## src/rtl/ex_muldiv_pkg.sv

```systemverilog
// Shared types and constants for the RV32M multi-cycle multiply/divide unit.
//   state_e       : sequencer FSM states
//   F3*           : funct3 encodings of the RV32M ops
//   Funct7Muldiv  : funct7 value that selects the M extension in the decoder
package ex_muldiv_pkg;

  typedef enum logic [2:0] {
    StIdle,
    StPrep,
    StCalc,
    StFix,
    StDone
  } state_e;

  localparam logic [2:0] F3Mul    = 3'b000;
  localparam logic [2:0] F3Mulh   = 3'b001;
  localparam logic [2:0] F3Mulhsu = 3'b010;
  localparam logic [2:0] F3Mulhu  = 3'b011;
  localparam logic [2:0] F3Div    = 3'b100;
  localparam logic [2:0] F3Divu   = 3'b101;
  localparam logic [2:0] F3Rem    = 3'b110;
  localparam logic [2:0] F3Remu   = 3'b111;

  localparam logic [6:0] Funct7Muldiv = 7'b000_0001;

endpackage

```

## src/rtl/ex_muldiv_dp.sv

```systemverilog
// Datapath for the multiply/divide sequencer.
//   clk_i, rst_i : clock, synchronous active-high reset
//   capture_i    : latch raw operands a_i/b_i
//   load_i       : record signs, load magnitudes, clear accumulator; loads the
//                  special-case result when special_o is set
//   step_i       : one shift-add (multiply) or restoring-divide iteration
//   fix_i        : apply signs and load result_o
//   mode_i       : latched funct3
//   special_o    : divide-by-zero or signed-overflow case (valid after capture)
//   result_o     : result register
module ex_muldiv_dp
  import ex_muldiv_pkg::*;
(
  input  logic        clk_i,
  input  logic        rst_i,
  input  logic        capture_i,
  input  logic        load_i,
  input  logic        step_i,
  input  logic        fix_i,
  input  logic [2:0]  mode_i,
  input  logic [31:0] a_i,
  input  logic [31:0] b_i,
  output logic        special_o,
  output logic [31:0] result_o
);

  logic [31:0] a_q, b_q, mag_a_q, mag_b_q, result_q;
  logic [63:0] acc_q;
  logic        sign_a_q, sign_b_q;

  logic        is_div, a_signed, b_signed, neg_a, neg_b, keep;
  logic [31:0] special_val, quo, rem, fixed;
  logic [32:0] add_x, add_y, sum;
  logic [63:0] prod;

  always_comb begin
    is_div   = mode_i[2];
    a_signed = (mode_i == F3Mulh) || (mode_i == F3Mulhsu) || (mode_i == F3Div) ||
               (mode_i == F3Rem);
    b_signed = (mode_i == F3Mulh) || (mode_i == F3Div) || (mode_i == F3Rem);
    neg_a    = a_signed & a_q[31];
    neg_b    = b_signed & b_q[31];

    special_o = is_div & ((b_q == 32'h0) ||
                (~mode_i[0] & (a_q == 32'h8000_0000) & (b_q == 32'hFFFF_FFFF)));
    if (b_q == 32'h0) special_val = mode_i[1] ? a_q : 32'hFFFF_FFFF;
    else              special_val = mode_i[1] ? 32'h0 : 32'h8000_0000;

    // Shared 33-bit adder: multiply adds the multiplicand into the high half,
    // divide subtracts the divisor from the shifted remainder (x + ~y + 1).
    if (is_div) begin
      add_x = {acc_q[63:32], mag_a_q[31]};
      add_y = ~{1'b0, mag_b_q};
    end else begin
      add_x = {1'b0, acc_q[63:32]};
      add_y = mag_b_q[0] ? {1'b0, mag_a_q} : 33'h0;
    end
    sum  = add_x + add_y + 33'(is_div);
    keep = ~sum[32];

    prod  = (sign_a_q ^ sign_b_q) ? -acc_q : acc_q;
    quo   = (sign_a_q ^ sign_b_q) ? -acc_q[31:0] : acc_q[31:0];
    rem   = sign_a_q ? -acc_q[63:32] : acc_q[63:32];
    if (is_div)              fixed = mode_i[1] ? rem : quo;
    else if (mode_i == F3Mul) fixed = prod[31:0];
    else                     fixed = prod[63:32];
  end

  always_ff @(posedge clk_i) begin
    if (rst_i) begin
      a_q      <= '0;
      b_q      <= '0;
      mag_a_q  <= '0;
      mag_b_q  <= '0;
      acc_q    <= '0;
      sign_a_q <= 1'b0;
      sign_b_q <= 1'b0;
      result_q <= '0;
    end else begin
      if (capture_i) begin
        a_q <= a_i;
        b_q <= b_i;
      end
      if (load_i) begin
        sign_a_q <= neg_a;
        sign_b_q <= neg_b;
        mag_a_q  <= neg_a ? -a_q : a_q;
        mag_b_q  <= neg_b ? -b_q : b_q;
        acc_q    <= '0;
        if (special_o) result_q <= special_val;
      end
      if (step_i) begin
        if (is_div) begin
          // acc high = remainder, acc low = quotient; dividend bits come from mag_a
          acc_q   <= {keep ? sum[31:0] : add_x[31:0], acc_q[30:0], keep};
          mag_a_q <= {mag_a_q[30:0], 1'b0};
        end else begin
          acc_q   <= {sum, acc_q[31:1]};
          mag_b_q <= {1'b0, mag_b_q[31:1]};
        end
      end
      if (fix_i) result_q <= fixed;
    end
  end

  assign result_o = result_q;

endmodule

```

## src/rtl/ex_muldiv_seq.sv

```systemverilog
// RV32M multi-cycle multiply/divide sequencer (EX stage).
//   i_clk, i_rst : clock, synchronous active-high reset
//   i_start      : request, sampled only in IDLE
//   i_funct3     : RV32M op
//   i_A, i_B     : rs1/rs2 operands, sampled with i_start
//   i_flush      : kill in-flight op, priority over i_start
//   o_busy       : high in PREP, CALC, FIX
//   o_stall      : pipeline hold
//   o_done       : one-cycle result-valid pulse
//   o_result     : result, held until the next completed op
module ex_muldiv_seq
  import ex_muldiv_pkg::*;
(
  input  logic        i_clk,
  input  logic        i_rst,
  input  logic        i_start,
  input  logic [2:0]  i_funct3,
  input  logic [31:0] i_A,
  input  logic [31:0] i_B,
  input  logic        i_flush,
  output logic        o_busy,
  output logic        o_stall,
  output logic        o_done,
  output logic [31:0] o_result
);

  state_e      state_q, state_d;
  logic [4:0]  cnt_q, cnt_d;
  logic [2:0]  f3_q, f3_d;
  logic        capture, load, step, fix, special;

  always_ff @(posedge i_clk) begin
    if (i_rst) begin
      state_q <= StIdle;
      cnt_q   <= '0;
      f3_q    <= '0;
    end else begin
      state_q <= state_d;
      cnt_q   <= cnt_d;
      f3_q    <= f3_d;
    end
  end

  always_comb begin
    state_d = state_q;
    cnt_d   = cnt_q;
    f3_d    = f3_q;
    capture = 1'b0;
    load    = 1'b0;
    step    = 1'b0;
    fix     = 1'b0;
    // Datapath controls stay low on flush so o_result keeps its prior value.
    if (i_flush) begin
      state_d = StIdle;
    end else begin
      unique case (state_q)
        StIdle: begin
          if (i_start) begin
            capture = 1'b1;
            f3_d    = i_funct3;
            state_d = StPrep;
          end
        end
        StPrep: begin
          load    = 1'b1;
          cnt_d   = '0;
          state_d = special ? StDone : StCalc;
        end
        StCalc: begin
          step  = 1'b1;
          cnt_d = cnt_q + 5'd1;
          if (cnt_q == 5'd31) state_d = StFix;
        end
        StFix: begin
          fix     = 1'b1;
          state_d = StDone;
        end
        StDone:  state_d = StIdle;
        default: state_d = StIdle;
      endcase
    end
  end

  always_comb begin
    o_busy  = (state_q == StPrep) || (state_q == StCalc) || (state_q == StFix);
    o_stall = o_busy | ((state_q == StIdle) & i_start & ~i_flush);
    o_done  = (state_q == StDone);
  end

  ex_muldiv_dp u_dp (
    .clk_i     (i_clk),
    .rst_i     (i_rst),
    .capture_i (capture),
    .load_i    (load),
    .step_i    (step),
    .fix_i     (fix),
    .mode_i    (f3_q),
    .a_i       (i_A),
    .b_i       (i_B),
    .special_o (special),
    .result_o  (o_result)
  );

endmodule

```

## config.mk

```make
export PLATFORM = ihp-sg13g2
export DESIGN_NAME = ex_muldiv_seq
export DESIGN_NICKNAME = d
export VERILOG_FILES = /design/src/rtl/ex_muldiv_pkg.sv /design/src/rtl/ex_muldiv_dp.sv /design/src/rtl/ex_muldiv_seq.sv
export SDC_FILE = /design/constraint.sdc
export NUM_CORES = 1
export LEC_CHECK = 0
export BUFFER_PORTS_ARGS = -buffer_cell sg13g2_buf_2
export CORE_MARGIN = 35
export CORE_UTILIZATION = 45
export DETAILED_ROUTE_END_ITERATION = 8
export GPL_TIMING_DRIVEN = 1
export SLEW_MARGIN = 20
export SYNTH_ARGS = -nofsm -noshare
export SYNTH_HDL_FRONTEND = slang
export SYNTH_SLANG_ARGS = --single-unit
```

## constraint.sdc

```tcl
create_clock -name i_clk -period 4.8 [get_ports i_clk]
set_clock_uncertainty 0.1 [all_clocks]
set_input_delay 0.48 -clock i_clk [delete_from_list [all_inputs] [get_ports i_clk]]
set_output_delay 0.48 -clock i_clk [all_outputs]
set_load 0.03 [all_outputs]
```

Word level (Yosys, flattened, before mapping)
Cells that the tools add are included.
{"block": "op_classes", "add_sub_neg": 8, "n_mul": 0, "div": 0, "magnitude_cmp": 0, "eq_ne": 13, "shifts": 0, "n_mux": 41, "n_bitwise": 13, "n_reduce_logical": 20}
{"cell": "$mux 32", "n": 21}
{"cell": "$mux 64", "n": 4}
{"cell": "$neg 32->32", "n": 4}
{"cell": "$mux 33", "n": 2}
{"cell": "$eq 32x32->1 const B", "n": 2}
{"cell": "$neg 64->64", "n": 1}
{"cell": "$add 33x1->33", "n": 1}
{"cell": "$add 33x33->33", "n": 1}
{"cell": "$not 32->33", "n": 1}
{"cell": "$logic_not 32->1", "n": 1}
{"cell": "$pmux 3 s4", "n": 1}
{"cell": "$pmux 5 s2", "n": 1}
{"cell": "$eq 3x2->1 const B", "n": 3}
{"cell": "$eq 3x3->1 const B", "n": 3}
{"cell": "$mux 1", "n": 9}
{"cell": "$mux 3", "n": 3}
{"cell": "$logic_or 1x1->1", "n": 8}
{"cell": "$reduce_bool 2->1", "n": 4}
{"cell": "$and 1x1->1", "n": 7}
{"cell": "$eq 3x1->1 const B", "n": 2}
{"cell": "$logic_not 3->1", "n": 2}
{"cell": "$reduce_and 2->1", "n": 3}
{"cell": "$add 5x1->5 const B", "n": 1}
{"cell": "$eq 5x5->1 const B", "n": 1}
{"cell": "6 further kinds", "n": 9}
{"block": "word_totals", "reg_bits": 237, "latch_bits": 0, "mem_bits_rw": 0, "romBits": 0, "out_inout_bits": 35, "mem_count": 0}

Logic depth before layout (Yosys ltp)
Gate-level depths: netlist of run 1.
{"block": "logic_depth", "word_depth": 9, "ltp_mapped": 20, "mapped_depth_nobuf": 12}

Modules after synthesis
Synthesis of run 1 repeated with hierarchy kept, for this count alone.
{"block": "hier_totals", "cells_unflattened": 2804, "hier_area_um2": 36345.4}
{"mod": "ex_muldiv_dp", "instances": 1, "cells_each": 2735, "area_each_um2": 35184.2, "seq_area_each_um2": 11071.5}
{"mod": "ex_muldiv_seq", "instances": 1, "cells_each": 69, "area_each_um2": 1161.1, "seq_area_each_um2": 538.9}

Worst setup path after synthesis of run 1
Ideal clock, no wire load.
{"block": "synth_path", "path_kind": "reg-to-reg", "start": "register u_dp.mag_b_q[0]", "end": "register u_dp.acc_q[46]", "setup_ns": 0.137, "arrival_ns": 2.080, "required_time_ns": 4.563, "setup_slack_ns": 2.484, "path_stages_with_launch": 19, "path_buffers": 6, "cell_sequence": "dfrbpq_1 buf_8 and2_1 buf_2 xor2_1 a21oi_1 or4_1 buf_2 nor4_1 a221oi_1 buf_4 a21o_1 a221oi_1 buf_2 nand2_2 buf_8 mux2_1 a221oi_1 a221oi_1"}
{"block": "synth_via", "elab_chain_cells": 7}
{"element": "start: declaration", "line_no": "ex_muldiv_dp.sv:27", "source": "logic [31:0] a_q, b_q, mag_a_q, mag_b_q, result_q;"}
{"element": "start signal: assignment", "line_no": "ex_muldiv_dp.sv:88", "source": "mag_b_q <= neg_b ? -b_q : b_q;"}
{"element": "start signal: assignment", "line_no": "ex_muldiv_dp.sv:99", "source": "mag_b_q <= {1'b0, mag_b_q[31:1]};"}
{"element": "$mux 32 or $not 32->33 (tied branches)", "line_no": "ex_muldiv_dp.sv:56, ex_muldiv_dp.sv:53"}
{"element": "$mux 33 (*)", "line_no": "ex_muldiv_dp.sv:51", "source": "if (is_div) begin"}
{"element": "$add 33x33->33 (*)", "line_no": "ex_muldiv_dp.sv:58", "source": "sum = add_x + add_y + 33'(is_div);"}
{"element": "$add 33x1->33 (*)", "line_no": "ex_muldiv_dp.sv:58"}
{"element": "$mux 32", "line_no": "ex_muldiv_dp.sv:95", "source": "acc_q <= {keep ? sum[31:0] : add_x[31:0], acc_q[30:0], keep};"}
{"element": "$mux 64 (*)", "line_no": "ex_muldiv_dp.sv:93", "source": "if (is_div) begin"}
{"element": "$mux 64 (*)", "line_no": "ex_muldiv_dp.sv:92", "source": "if (step_i) begin"}
{"element": "end signal: assignment", "line_no": "ex_muldiv_dp.sv:95"}
{"element": "end signal: assignment", "line_no": "ex_muldiv_dp.sv:98", "source": "acc_q <= {sum, acc_q[31:1]};"}
{"element": "end: declaration", "line_no": "ex_muldiv_dp.sv:28", "source": "logic [63:0] acc_q;"}
Every way passes the cells marked *; elsewhere a longest branch is shown, timed or not.
A chain may end at the register's enable or synchronous reset.

Worst setup path in the final report of run 1
{"block": "layout_path", "start": "register f3_q[2]", "end": "register u_dp.acc_q[40]"}
{"block": "layout_via", "elab_chain_cells": 6}
{"element": "start: declaration", "line_no": "ex_muldiv_seq.sv:29", "source": "logic [2:0] f3_q, f3_d;"}
{"element": "start signal: assignment", "line_no": "ex_muldiv_seq.sv:36", "source": "f3_q <= '0;"}
{"element": "start signal: assignment", "line_no": "ex_muldiv_seq.sv:40", "source": "f3_q <= f3_d;"}
{"element": "$mux 33", "line_no": "ex_muldiv_dp.sv:51"}
{"element": "$add 33x33->33", "line_no": "ex_muldiv_dp.sv:58"}
{"element": "$add 33x1->33", "line_no": "ex_muldiv_dp.sv:58"}
{"element": "$mux 32", "line_no": "ex_muldiv_dp.sv:95"}
{"element": "$mux 64 (*)", "line_no": "ex_muldiv_dp.sv:93"}
{"element": "$mux 64 (*)", "line_no": "ex_muldiv_dp.sv:92"}
Marked as above.

==> flow_summary.yaml, run 1 <==
placed_design:
  place_inst: 2921
  dpl.hpwl_um: 75800
  numPortBuffers: 105
  routabilityCongestion: 0.538
synthesis:
  netlist_instances: 2718
  synth_area_leaders: "dfrbpq_1 32%, a21oi_1 7.8%, nand2_1 7.2%, xnor2_1 5.9%, buf_1 5.4%"
  yosys-mux-area-fraction_pct: 3.23
  synth_cell_types: 39
  synth.top_cell.area_share_pct: 32.3
  ys_seq_area_share_pct: 32.3
  ys_warn_count: 1
  synth_compound_area_share_pct: 21.3
  synth_most_common_cell: "nand2_1"
  synth_ff_type: "dfrbpq_1"
  yosys.area_share.xor_xnor_pct: 8.77
  syn-cell-area_mm2: 0.0359
  synth_comb_area_leader: "simple AND/OR/NAND/NOR gates"
  synth_top_cells_by_count: "356 x nand2_1, 309 x a21oi_1, 267 x buf_1"
  syn_avg_cell_area_um2: 13.2
  synth-seq-cells: 237
  yosysTopAreaCell: "dfrbpq_1"
  yosys.area_share.simple_pct: 22.7
global_routing:
  grt_max_degree: 9
  grt_pass1_wl_um: 138000
  grt_pass1_vias: 19234
  track_usage_pct: 9.52
  overflow: 0
  grt_antenna_before_repair: 0
hold_path:
  hold_class: "flip-flop to flip-flop"
detailed_routing:
  ant_nets: 0
  drt-initial-drc-count: 1452
  drt-vias-per-instance: 6.64
  vias: 19677
  drc: 0
  avgRoutedWirePerCell_um: 31.2
  wl_um: 92300
  dr.pass1.iters: 5
clocking:
  clock-sinks: 237
  holdBufCountCts: 0
  cts_max_path_buffers: 3
  cts-resized-gates: 0
  clk_pin_slew_worst_paths_ns: 0.03
  cts_tree: "done"
  cts-root-buf: "buf_16"
  htreeDepth: 3
  cts_buffers: 39
  cts_setup_buffers: 0
  clkLatencyLatePin_ns: 0.26
setup_path:
  startpoint_type: "flip-flop"
  cp_data_required_time_ns: 4.84
  crit_path_frequent_cell: "buf_1"
  cp.arrival_ns: 4.06
  endpoint_kind: "flip-flop"
  worstPathCellList: "buf_2, buf_1, buf_1, buf_1, buf_1, buf_1, buf_1, nand2b_1, o21ai_1, nand3_1, a21oi_1, or3_1, a221oi_1, and2_1, a221oi_1, nand2_2, buf_1, buf_1, buf_1, mux2_1, nand2_1, a21oi_1"
  critical-path-slowest-cell: "a221oi_1"
  worst-path-max-fanout: 8
  worst-setup-path-type: "flip-flop to flip-flop"
  crit_path_max_incr_delay_ns: 0.32
final_layout:
  multiInputGateArea_mm2: 0.0201
  fillerInstances: 4676
  instances_no_fill: 2963
  area_growth_pct: 7.39
  fin_nets: 3033
  post-route-util_pct: 49.5
  antenna_cells: 0
  final_layout_size_suffix_gt1_share_pct: 6.11
  regArea_mm2: 0.0116
timing:
  tightestPinTransition_ns: 0.672
  hold_viol: 0
  fin_setup_tns_ns: 0
  period_share_pct: 83.8
  drv_fanout: 0
  final.min_clock_period_ns: 4.02
  hold_ws_ns: 0.202
  max_slew_margin_pct: 73.2
  rsz0062_at_grt: "false"
  fmax_mhz: 249
  setup_viol: 0
  maxSlewViolCount: 0
floorplan:
  num_rows: 73
  ioPinCount: 106
  core_area_mm2: 0.0779
  n_tap_cell: 0
  start_util_pct: 46.1
  die_y_um: 352
  dieArea_mm2: 0.124
  dieWidth_um: 352
power_and_ir_drop:
  p_per_area_mw_per_mm2: 131
  power_uw: 5040
  ir_drop_mv: 2.87
  p_leak_uw: 2.61
run:
  maxCapViolCount: 0
status:
  outcome: "completed"
## per-stage QoR
stage	setup slack [ns]	cell area (um2)
finish	0.779	38600
global route	0.456	38600
CTS	0.870	38600
detailed placement	0.908	36700
global placement	1.09	36700
floorplan	2.48	37600
## cells by family after synthesis
| logic type | after synthesis |
|---|---|
| simple gates | 965 |
| compound gates | 757 |
| buf+inv | 477 |
| flops | 237 |
| xor+xnor | 217 |
| mux | 64 |
| other cells | 1 |
## registers in the layout (all words and copies together) (netlist names)
| name | cells |
|---|---|
| u_dp.result_o | 32 |
| u_dp.b_q | 32 |
| u_dp.a_q | 32 |
| u_dp.sign_a_q | 1 |
| u_dp.sign_b_q | 1 |
| state_q | 3 |
| cnt_q | 5 |
| f3_q | 3 |
| u_dp.mag_b_q | 32 |
| u_dp.mag_a_q | 32 |
| u_dp.acc_q | 64 |
## area by class of cell
type | instances | share of cell area, %
Inverter | 94 | 1.36
Sequential cell | 237 | 30.1
Multi-Input combinational cell | 2003 | 52.1
Timing Repair Buffer | 350 | 7.09
Clock buffer | 42 | 4.88
Tie cell | 237 | 4.46
## per-layer routing
metal / part of all wire [%] / wire length (um) / global-route usage [%]
Metal2: 46 / 42600 / 22.1
Metal4: 6.7 / 6180 / 0.313
Metal5: 0.41 / 377 / 0.0552
Metal3: 47 / 43200 / 16.2
## worst max-delay path, delay by kind of cell, from the launching register on
family / cells / cell delay, ns
simple gates: 6 / 0.75
flops: 1 / 0.22
buf+inv: 10 / 1.89
mux: 1 / 0.17
compound gates: 5 / 0.74
## where the power goes
group / switching (uW) / total, uW / internal [uW]
clock: 639 / 1900 / 1260
sequential: 40.1 / 2760 / 2720
combinational: 248 / 379 / 131
total: 928 / 5040 / 4110
## cells in the final DEF, fill, tap and decap left out, types with 17 or more instances in the layout
cell | Yosys | final
a21o_1 | 35 | 35
a21oi_1 | 309 | 309
a221oi_1 | 66 | 66
a22oi_1 | 134 | 134
and2_1 | 42 | 42
and3_1 | 17 | 17
buf_1 | 267 | 243
buf_16 | 7 | 41
buf_2 | 56 | 107
dfrbpq_1 | 237 | 237
inv_1 | 92 | 92
mux2_1 | 64 | 64
nand2_1 | 356 | 356
nand2b_1 | 61 | 61
nand3_1 | 52 | 52
nand4_1 | 27 | 27
nor2_1 | 217 | 217
nor2b_1 | 38 | 38
nor3_1 | 65 | 65
o21ai_1 | 205 | 205
or2_1 | 20 | 20
tiehi | 1 | 237
xnor2_1 | 147 | 147
xor2_1 | 70 | 70
## path summary, 6_finish.rpt
path                             to         startpoint  depth (start not counted)  slack [ns]
setup / recovery     u_dp.acc_q[40]            f3_q[2]                         22        0.78
hold / removal    u_dp.result_o[29]  u_dp.result_o[29]                          2        0.20
setup reg to reg     u_dp.acc_q[40]            f3_q[2]                         22        0.78
hold reg to reg   u_dp.result_o[29]  u_dp.result_o[29]                          2        0.20
Note: power is estimated with default switching activity, not from simulation.
==> inputs of run 2 (changes only) <==
==> constraint.sdc (replaced) <==
create_clock -name i_clk -period 3.85 [get_ports i_clk]
set_clock_uncertainty 0.1 [all_clocks]
set_input_delay 0.385 -clock i_clk [delete_from_list [all_inputs] [get_ports i_clk]]
set_output_delay 0.385 -clock i_clk [all_outputs]
set_load 0.03 [all_outputs]
==> run 2 against run 1 <==
Combinational power rose by 27%. Power rose by 25%. Global-route usage rose by 0.088 points. Die area did not move. Cell count rose by 0.34%. Fmax rose by 17%. Core utilization rose by 0.11 points. Setup slack got worse by 0.38 ns. Via count fell by 0.11%. Routed wire length rose by 1.4%. Critical path type unchanged. Largest cell class unchanged. Largest power group unchanged.
==> flow_summary.yaml, run 2 (synthesized netlist as in run 1, its figures left out) <==
status:
  outcome: "completed"
setup_path:
  endpoint_kind: "flip-flop"
  cp_data_required_time_ns: 3.88
  worst-path-max-fanout: 8
  worst-setup-path-type: "flip-flop to flip-flop"
  cp.arrival_ns: 3.48
  startpoint_type: "flip-flop"
final_layout:
  antenna_cells: 0
  regMostFlops: "u_dp.acc_q"
  fin_nets: 3043
  final_layout_size_suffix_gt1_share_pct: 6.19
  largest_reg_flops: 64
  mostFrequentLayoutCell: "nand2_1"
  final_cell_mix: "356 x nand2_1, 309 x a21oi_1, 251 x buf_1"
  area_growth_pct: 7.62
  post-route-util_pct: 49.6
clocking:
  holdBufCountCts: 0
  cts_buffers: 39
  clkLatencyLatePin_ns: 0.27
  htreeDepth: 3
  clk_pin_slew_worst_paths_ns: 0.02
  cts-root-buf: "buf_16"
  cts_tree: "done"
  cts_max_path_buffers: 3
  clock-sinks: 237
floorplan:
  ioPinCount: 106
  n_tap_cell: 0
  core_area_mm2: 0.0779
  dieArea_mm2: 0.124
  dieWidth_um: 352
  num_rows: 73
  start_util_pct: 46.1
  die_y_um: 352
hold_path:
  hold_class: "primary input to flip-flop"
global_routing:
  overflow: 0
  grt_max_degree: 9
  grt_pass1_wl_um: 139000
  track_usage_pct: 9.61
  grt_pass1_vias: 19117
  grt_antenna_before_repair: 0
detailed_routing:
  drt-vias-per-instance: 6.61
  avgRoutedWirePerCell_um: 31.5
  ant_nets: 0
  vias: 19656
  drc: 0
  wl_um: 93600
  dr.pass1.iters: 5
  drt-initial-drc-count: 1762
timing:
  maxSlewViolCount: 0
  setup_viol: 0
  hold_viol: 0
  period_share_pct: 89.6
  final.min_clock_period_ns: 3.45
  drv_fanout: 0
  rsz0062_at_grt: "false"
  max_slew_margin_pct: 76.0
  hold_ws_ns: 0.193
  fin_setup_tns_ns: 0
  tightestPinTransition_ns: 0.602
  fmax_mhz: 290
power_and_ir_drop:
  p_leak_uw: 2.60
  ir_drop_mv: 5.99
  p_per_area_mw_per_mm2: 163
  power_uw: 6300
placed_design:
  numPortBuffers: 105
  dpl.hpwl_um: 77000
  routabilityCongestion: 0.552
run:
  maxCapViolCount: 0
[run 2: cell types whose count changed in the layout (fill, tap and decap cells not counted), sizes merged]
| cell | before | now |
|---|---|---|
| buf | 392 | 402 |
[run 2: metal layers]
metal | vias up | global-route usage, % | wire (um)
Metal2 | 9091 | 22.2 | 43700
Metal1 | 9632 | - | -
Metal3 | 899 | 16.2 | 43500
Metal5 | - | 0.0718 | 338
Metal4 | 34 | 0.541 | 6040
[run 2: worst max-delay path, cell delays in order, from the launching register on]
cell,delay (ns)
dfrbpq_1,0.24
or4_1,0.28
nor4_2,0.24
nand4_1,0.33
nor4_2,0.26
nand4_1,0.25
nor2b_1,0.43
o21ai_1,0.23
a21oi_2,0.20
buf_1,0.20
buf_1,0.19
buf_1,0.19
nand2b_1,0.10
a21oi_1,0.06
[run 2: path summary, 6_finish.rpt]
path | start | end | slack (ns) | cells after the start
max reg2reg | u_dp.b_q[0] | u_dp.result_o[7] | 0.40 | 13
min | i_A[24] | u_dp.a_q[24] | 0.19 | 3
max | u_dp.b_q[0] | u_dp.result_o[7] | 0.40 | 13
min reg2reg | u_dp.result_o[14] | u_dp.result_o[14] | 0.20 | 2
[run 2: power breakdown]
part	internal [uW]	switching, uW
sequential	3400	49.1
combinational	164	316
clock	1570	799
[run 2: repair_timing]
item / in CTS / in global routing
setup endpoints to repair: 0 / 1
setup buffers: 0 / 0
resized for setup: 0 / 1
[run 2: per-stage QoR]
stage / worst slack, ns / cell area (um2) / std cells
after floorplan: 1.53 / 37600 / 2954
after global placement: 0.347 / 36800 / 2931
final: 0.401 / 38600 / 2973
after global routing: 0.195 / 38600 / 2973
after CTS: 0.275 / 38600 / 2973
after detailed placement: 0.291 / 36800 / 2931
[run 2: area by class of cell]
| type | instances | area [um2] |
|---|---|---|
| Timing Repair Buffer | 360 | 2810 |
| Tie cell | 237 | 1720 |
| Multi-Input combinational cell | 2003 | 20100 |
| Inverter | 94 | 526 |
| Fill cell | 4721 | 39200 |
| Sequential cell | 237 | 11600 |
| Clock buffer | 42 | 1880 |
